===== src/rtl/clkgen_multi.sv =====
`default_nettype none
// ============================================================================
// Module   : clkgen_multi
// Purpose  : Multi-channel integer clock divider with settle/lock sequencing
//            and per-channel reset release timed on each channel's own
//            rising edges.
// Revision : 1.0 - initial release
// ============================================================================
module clkgen_multi #(
    parameter int NUM_CH      = 2,
    parameter int DIV_W       = 8,
    parameter int DEFAULT_DIV = 2,
    parameter int LOCK_CYCLES = 16,
    parameter int RST_STAGES  = 2
) (
    input  logic                    clk,
    input  logic                    resetn,
    input  logic                    en,
    input  logic [NUM_CH*DIV_W-1:0] div_ratio,
    input  logic                    div_load,
    output logic [NUM_CH-1:0]       clk_out,
    output logic [NUM_CH-1:0]       ch_rstn,
    output logic                    locked,
    output logic                    busy
);

    localparam logic [1:0] c_IDLE   = 2'd0;
    localparam logic [1:0] c_SETTLE = 2'd1;
    localparam logic [1:0] c_LOCKED = 2'd2;

    localparam int                 c_SET_W    = (LOCK_CYCLES > 1) ? $clog2(LOCK_CYCLES) : 1;
    localparam logic [c_SET_W-1:0] c_SET_LAST = c_SET_W'(LOCK_CYCLES - 1);

    logic [1:0]         r_state;
    logic [1:0]         w_state_nxt;
    logic [c_SET_W-1:0] r_settle_cnt;
    logic               r_locked;
    logic               r_busy;
    logic               w_restart;
    logic               w_run;
    logic               w_keep_locked;

    // Restart requests, next-state selection and per-edge qualifiers.
    always_comb begin
        w_restart     = en && ((r_state == c_IDLE) || div_load);
        w_state_nxt   = r_state;
        if (!en) begin
            w_state_nxt = c_IDLE;
        end else if (w_restart) begin
            w_state_nxt = c_SETTLE;
        end else if ((r_state == c_SETTLE) && (r_settle_cnt == c_SET_LAST)) begin
            w_state_nxt = c_LOCKED;
        end else if ((r_state != c_SETTLE) && (r_state != c_LOCKED)) begin
            w_state_nxt = c_IDLE;
        end
        // Dividers advance only while enabled in SETTLE or LOCKED.
        w_run         = en && ((r_state == c_SETTLE) || (r_state == c_LOCKED));
        // Reset sequencing advances only on edges that stay in LOCKED.
        w_keep_locked = (r_state == c_LOCKED) && (w_state_nxt == c_LOCKED);
    end

    // State register plus registered lock/busy flags tracking the new state.
    always_ff @(posedge clk or negedge resetn) begin
        if (!resetn) begin
            r_state  <= c_IDLE;
            r_locked <= 1'b0;
            r_busy   <= 1'b0;
        end else begin
            r_state  <= w_state_nxt;
            r_locked <= (w_state_nxt == c_LOCKED);
            r_busy   <= (w_state_nxt == c_SETTLE);
        end
    end

    // Settle counter: cleared on restart or outside SETTLE, counts otherwise.
    always_ff @(posedge clk or negedge resetn) begin
        if (!resetn) begin
            r_settle_cnt <= '0;
        end else if (w_restart || (w_state_nxt != c_SETTLE)) begin
            r_settle_cnt <= '0;
        end else begin
            r_settle_cnt <= r_settle_cnt + c_SET_W'(1);
        end
    end

    assign locked = r_locked;
    assign busy   = r_busy;

    generate
        for (genvar i = 0; i < NUM_CH; i++) begin : g_ch
            logic [DIV_W-1:0]      r_ratio;
            logic [DIV_W-1:0]      r_cnt;
            logic                  r_out;
            logic [RST_STAGES-1:0] r_sh;
            logic [DIV_W-1:0]      w_d;
            logic [DIV_W-1:0]      w_h;
            logic [DIV_W-1:0]      w_cnt_nxt;
            logic                  w_wrap;
            logic                  w_rise;

            // Effective ratio (0/1 clamp to 2), high time and next count.
            always_comb begin
                w_d       = (r_ratio < DIV_W'(2)) ? DIV_W'(2) : r_ratio;
                w_h       = (w_d >> 1) + {{(DIV_W-1){1'b0}}, w_d[0]};
                w_wrap    = (r_cnt == (w_d - DIV_W'(1)));
                w_cnt_nxt = w_wrap ? '0 : (r_cnt + DIV_W'(1));
                w_rise    = w_run && w_wrap;
            end

            // Ratio register: latched on any div_load strobe, any state.
            always_ff @(posedge clk or negedge resetn) begin
                if (!resetn) begin
                    r_ratio <= DIV_W'(DEFAULT_DIV);
                end else if (div_load) begin
                    r_ratio <= div_ratio[i*DIV_W +: DIV_W];
                end
            end

            // Divider: restart forces phase zero high; idle holds everything low.
            always_ff @(posedge clk or negedge resetn) begin
                if (!resetn) begin
                    r_cnt <= '0;
                    r_out <= 1'b0;
                end else if (w_restart) begin
                    r_cnt <= '0;
                    r_out <= 1'b1;
                end else if (w_run) begin
                    r_cnt <= w_cnt_nxt;
                    r_out <= (w_cnt_nxt < w_h);
                end else begin
                    r_cnt <= '0;
                    r_out <= 1'b0;
                end
            end

            // Reset release shifter: ones enter on rise events while locked.
            always_ff @(posedge clk or negedge resetn) begin
                if (!resetn) begin
                    r_sh <= '0;
                end else if (!w_keep_locked) begin
                    r_sh <= '0;
                end else if (w_rise) begin
                    r_sh <= (r_sh << 1) | RST_STAGES'(1);
                end
            end

            assign clk_out[i] = r_out;
            assign ch_rstn[i] = r_sh[RST_STAGES-1];
        end
    endgenerate

endmodule
`default_nettype wire


===== config.mk =====
export PLATFORM = ihp-sg13g2
export DESIGN_NAME = clkgen_multi
export DESIGN_NICKNAME = d
export VERILOG_FILES = /design/src/rtl/clkgen_multi.sv
export SDC_FILE = /design/constraint.sdc
export NUM_CORES = 1
export LEC_CHECK = 0
export BUFFER_PORTS_ARGS = -buffer_cell sg13g2_buf_2
export CAP_MARGIN = 20
export CORE_ASPECT_RATIO = 1.4
export CORE_MARGIN = 22
export CORE_UTILIZATION = 52
export CTS_BUF_LIST = sg13g2_buf_8
export DETAILED_ROUTE_END_ITERATION = 12
export GPL_TIMING_DRIVEN = 0
export PLACE_DENSITY = 0.71
export SYNTH_ARGS = -nofsm -noshare
export SYNTH_HDL_FRONTEND = slang
export SYNTH_SLANG_ARGS = --single-unit

===== constraint.sdc =====
create_clock -name clk -period 1.81 [get_ports clk]
set_input_delay 0.181 -clock clk [delete_from_list [all_inputs] [get_ports clk]]
set_output_delay 0.181 -clock clk [all_outputs]
set_load 0.005 [all_outputs]

==> run_results.csv <==
group,metric,value,unit
outcome,outcome,"complete, no violations",
sta,post-route-period-util,94.9,%
cts,cts_root_buf,"buf_8",
placement,dpl.cell_count,508,
synth,ys_seq_area_share,34.6,%
sta,hold_ws,0.132,ns
synth,synth_top_area_share,34.6,%
pwr,ir_drop,3.02,mV
cts,htree_levels,3,
pwr,power.total,2.40,mW
routing,drc_errors,0,
synth,yosysTopAreaCell,"dfrbpq_1",
synth,post-synth-top-count-cell,"nor2_1",
layout,final_util,58.9,%
floorplan,dieArea,23700,um^2
synth,synth_area_leaders,"dfrbpq_1 (35%), o21ai_1 (6.1%), nor2_1 (5.5%)",
routing,ant_nets,0,
routing,drt_iter0_drc,245,
cts,insertion_delay,0.18,ns
routing,drt-total-wl,12400,um
setup_path,cp-end-kind,"flop",
routing,vias_per_cell,6.56,
placement,hpwl,9720,um
sta,slew_headroom,89.7,%
global_routing,grt_use_total,7.48,%
layout,stdcell_count,524,
setup_path,critPathMaxFanout,8,
layout,n_antenna_cell,0,
sta,fanout_violations,0,
synth,syn-cell-area,6220,um^2
cts,cts_buffer_depth,2,
global_routing,grt_pass1_vias,3198,
sta,finalSetupViolations,0,
global_routing,grt_start_max_net_pins,9,
setup_path,critPathArrivalTime,1.76,ns
routing,first_pass_iters,5,
layout,syn2layout_area_growth,12.0,%
setup_path,start_kind,"flop",
floorplan,core,11800,um^2
sta,finalClockSkew,0.00602,ns
pwr,power_density,344,nW/um^2
floorplan,io_pins,26,
global_routing,grt_pass1_wl,19900,um
setup_path,cp.required,1.85,ns
routing,drt-wirelength-per-cell,23.6,um
floorplan,tap_cells,0,
cts,cts_made_buffers,9,
placement,place_congestion,0.493,
cts,cts_sinks,44,
sta,hold_viol,0,
floorplan,rows,34,
layout,drive_gt1_share,17.0,%
synth,synth_cell_types,35,
cts,clkTransAtPathRegs,0.03,ns
floorplan,die_x,136,um
routing,dr_total_vias,3435,
sta,fmax,582,MHz
cts,cts_tree,"done",
run,cap_violations,0,
synth,synth-seq-cells,44,
synth,yosysWarnings,1,
setup_path,crit_type,"reg -> reg",
sta,tightest_slew,0.260,ns
sta,rsz0062_at_grt,"true",
placement,port_buffers,25,
worst_hold_path,min_path_type,"in -> reg",
synth,synth.avg_cell_area,13.7,um^2
pwr,p_leak,333,nW
synth,synth_common_cells,"nor2_1 (47), dfrbpq_1 (44), o21ai_1 (42), nand2_1 (38), a21oi_1 (33)",
cts,ctsHoldBuffers,0,
sta,min_period,1.72,ns
sta,slew_viol_final,0,
synth,syn-instance-count,454,
floorplan,floorplan.initialDensity,52.5,%
floorplan,die_height,173,um
global_routing,antenna_found_initial,0,
synth,synth.net_count,474,
layout,final_nets,542,
global_routing,globalRouteOverflowTotal,0,
synth,synth_flop_cell,"dfrbpq_1",
[worst max-delay path, stage by stage, from the launching register on]
cell and delay, ns:
dfrbpq_1 0.18, buf_8 0.08, buf_2 0.11, nand3b_1 0.13, buf_4 0.10, buf_2 0.11, nor2_2 0.11, nand3_1 0.14
nor4_1 0.16, a221oi_1 0.09, o21ai_1 0.18, nor4_1 0.10, o21ai_1 0.10
[sequential cells by signal (all words and copies together), names as in the netlist]
signal        flops
r_settle_cnt      4
g_ch.r_out        2
locked            1
g_ch.r_ratio     16
g_ch.r_sh         4
g_ch.r_cnt       16
r_state           1
[layout make-up]
type                            instances  area, um^2
Buffer                                 45         499
Multi-Input combinational cell        341        3470
Inverter                               24         131
Sequential cell                        44        2160
Clock inverter                          4        21.8
Clock buffer                            9         212
Fill cell                             686        4870
Timing Repair Buffer                   57         483
[report_power, final]
part	internal (mW)	switching (mW)	total [mW]
registers	1.36	0.0132	1.37
logic	0.175	0.214	0.389
clock network	0.372	0.266	0.638
total	1.91	0.493	2.40
[per-layer routing]
metal	wire, um	vias up	share of wire, %	global-route usage, %
Metal2	6850	1537	55	20.9
Metal4	937	0	7.6	0
Metal1	-	1724	-	-
Metal3	4580	174	37	10.1
Metal5	0	-	0	0
[path summary, 6_finish.rpt]
check	cells after the start	slack, ns	from	endpoint
worst max-delay path	12	0.09	g_ch[0].r_ratio[1]	g_ch[0].r_out
worst min-delay path	2	0.13	div_ratio[1]	g_ch[0].r_ratio[1]
worst max register to register	12	0.09	g_ch[0].r_ratio[1]	g_ch[0].r_out
worst min register to register	2	0.30	g_ch[0].r_sh[0]	g_ch[0].r_sh[1]
max in group asynchronous	4	0.87	resetn	g_ch[0].r_ratio[4]
min in group asynchronous	2	0.36	resetn	g_ch[0].r_ratio[2]
[per-stage QoR]
stage               worst slack [ns]   TNS, ns  area [um^2]
floorplan                      0.444         0         6220
finish                        0.0920         0         6970
CTS                           0.0139         0         6910
global placement               0.194         0         6450
global route                -0.00151  -0.00257         6970
detailed placement           -0.0674   -0.0674         6660
[what timing repair did]
item,CTS,global route
pin swaps,0,1
setup buffers,1,2
resized for setup,2,11
endpoints found under the hold margin,0,0
endpoints found under the setup margin,1,20
[placed cells by master (no fill, tap or decap), drive strengths merged]
cell type / synthesis / layout
xor2: 11 / 11
nand3b: 10 / 10
o21ai: 42 / 42
or2: 7 / 7
nand3: 23 / 23
nand2: 40 / 40
nand4: 9 / 9
xnor2: 16 / 16
or3: 2 / 2
nand2b: 18 / 18
nor3: 14 / 14
nor2b: 11 / 11
mux2: 9 / 9
or4: 5 / 5
inv: 24 / 28
a21oi: 34 / 34
a22oi: 6 / 6
a21o: 5 / 5
nor2: 49 / 49
and4: 4 / 4
a221oi: 10 / 10
dfrbpq: 44 / 44
and3: 3 / 3
nor4: 8 / 8
and2: 5 / 5
buf: 45 / 111
[logic make-up after synthesis]
group	count (synthesis)	share of synthesized area [%]
xor+xnor	27	6.30
mux	9	2.62
flops	44	34.6
simple gates	208	30.8
compound gates	97	15.6
buf+inv	69	10.1
Power figures use the tool's default switching activity.
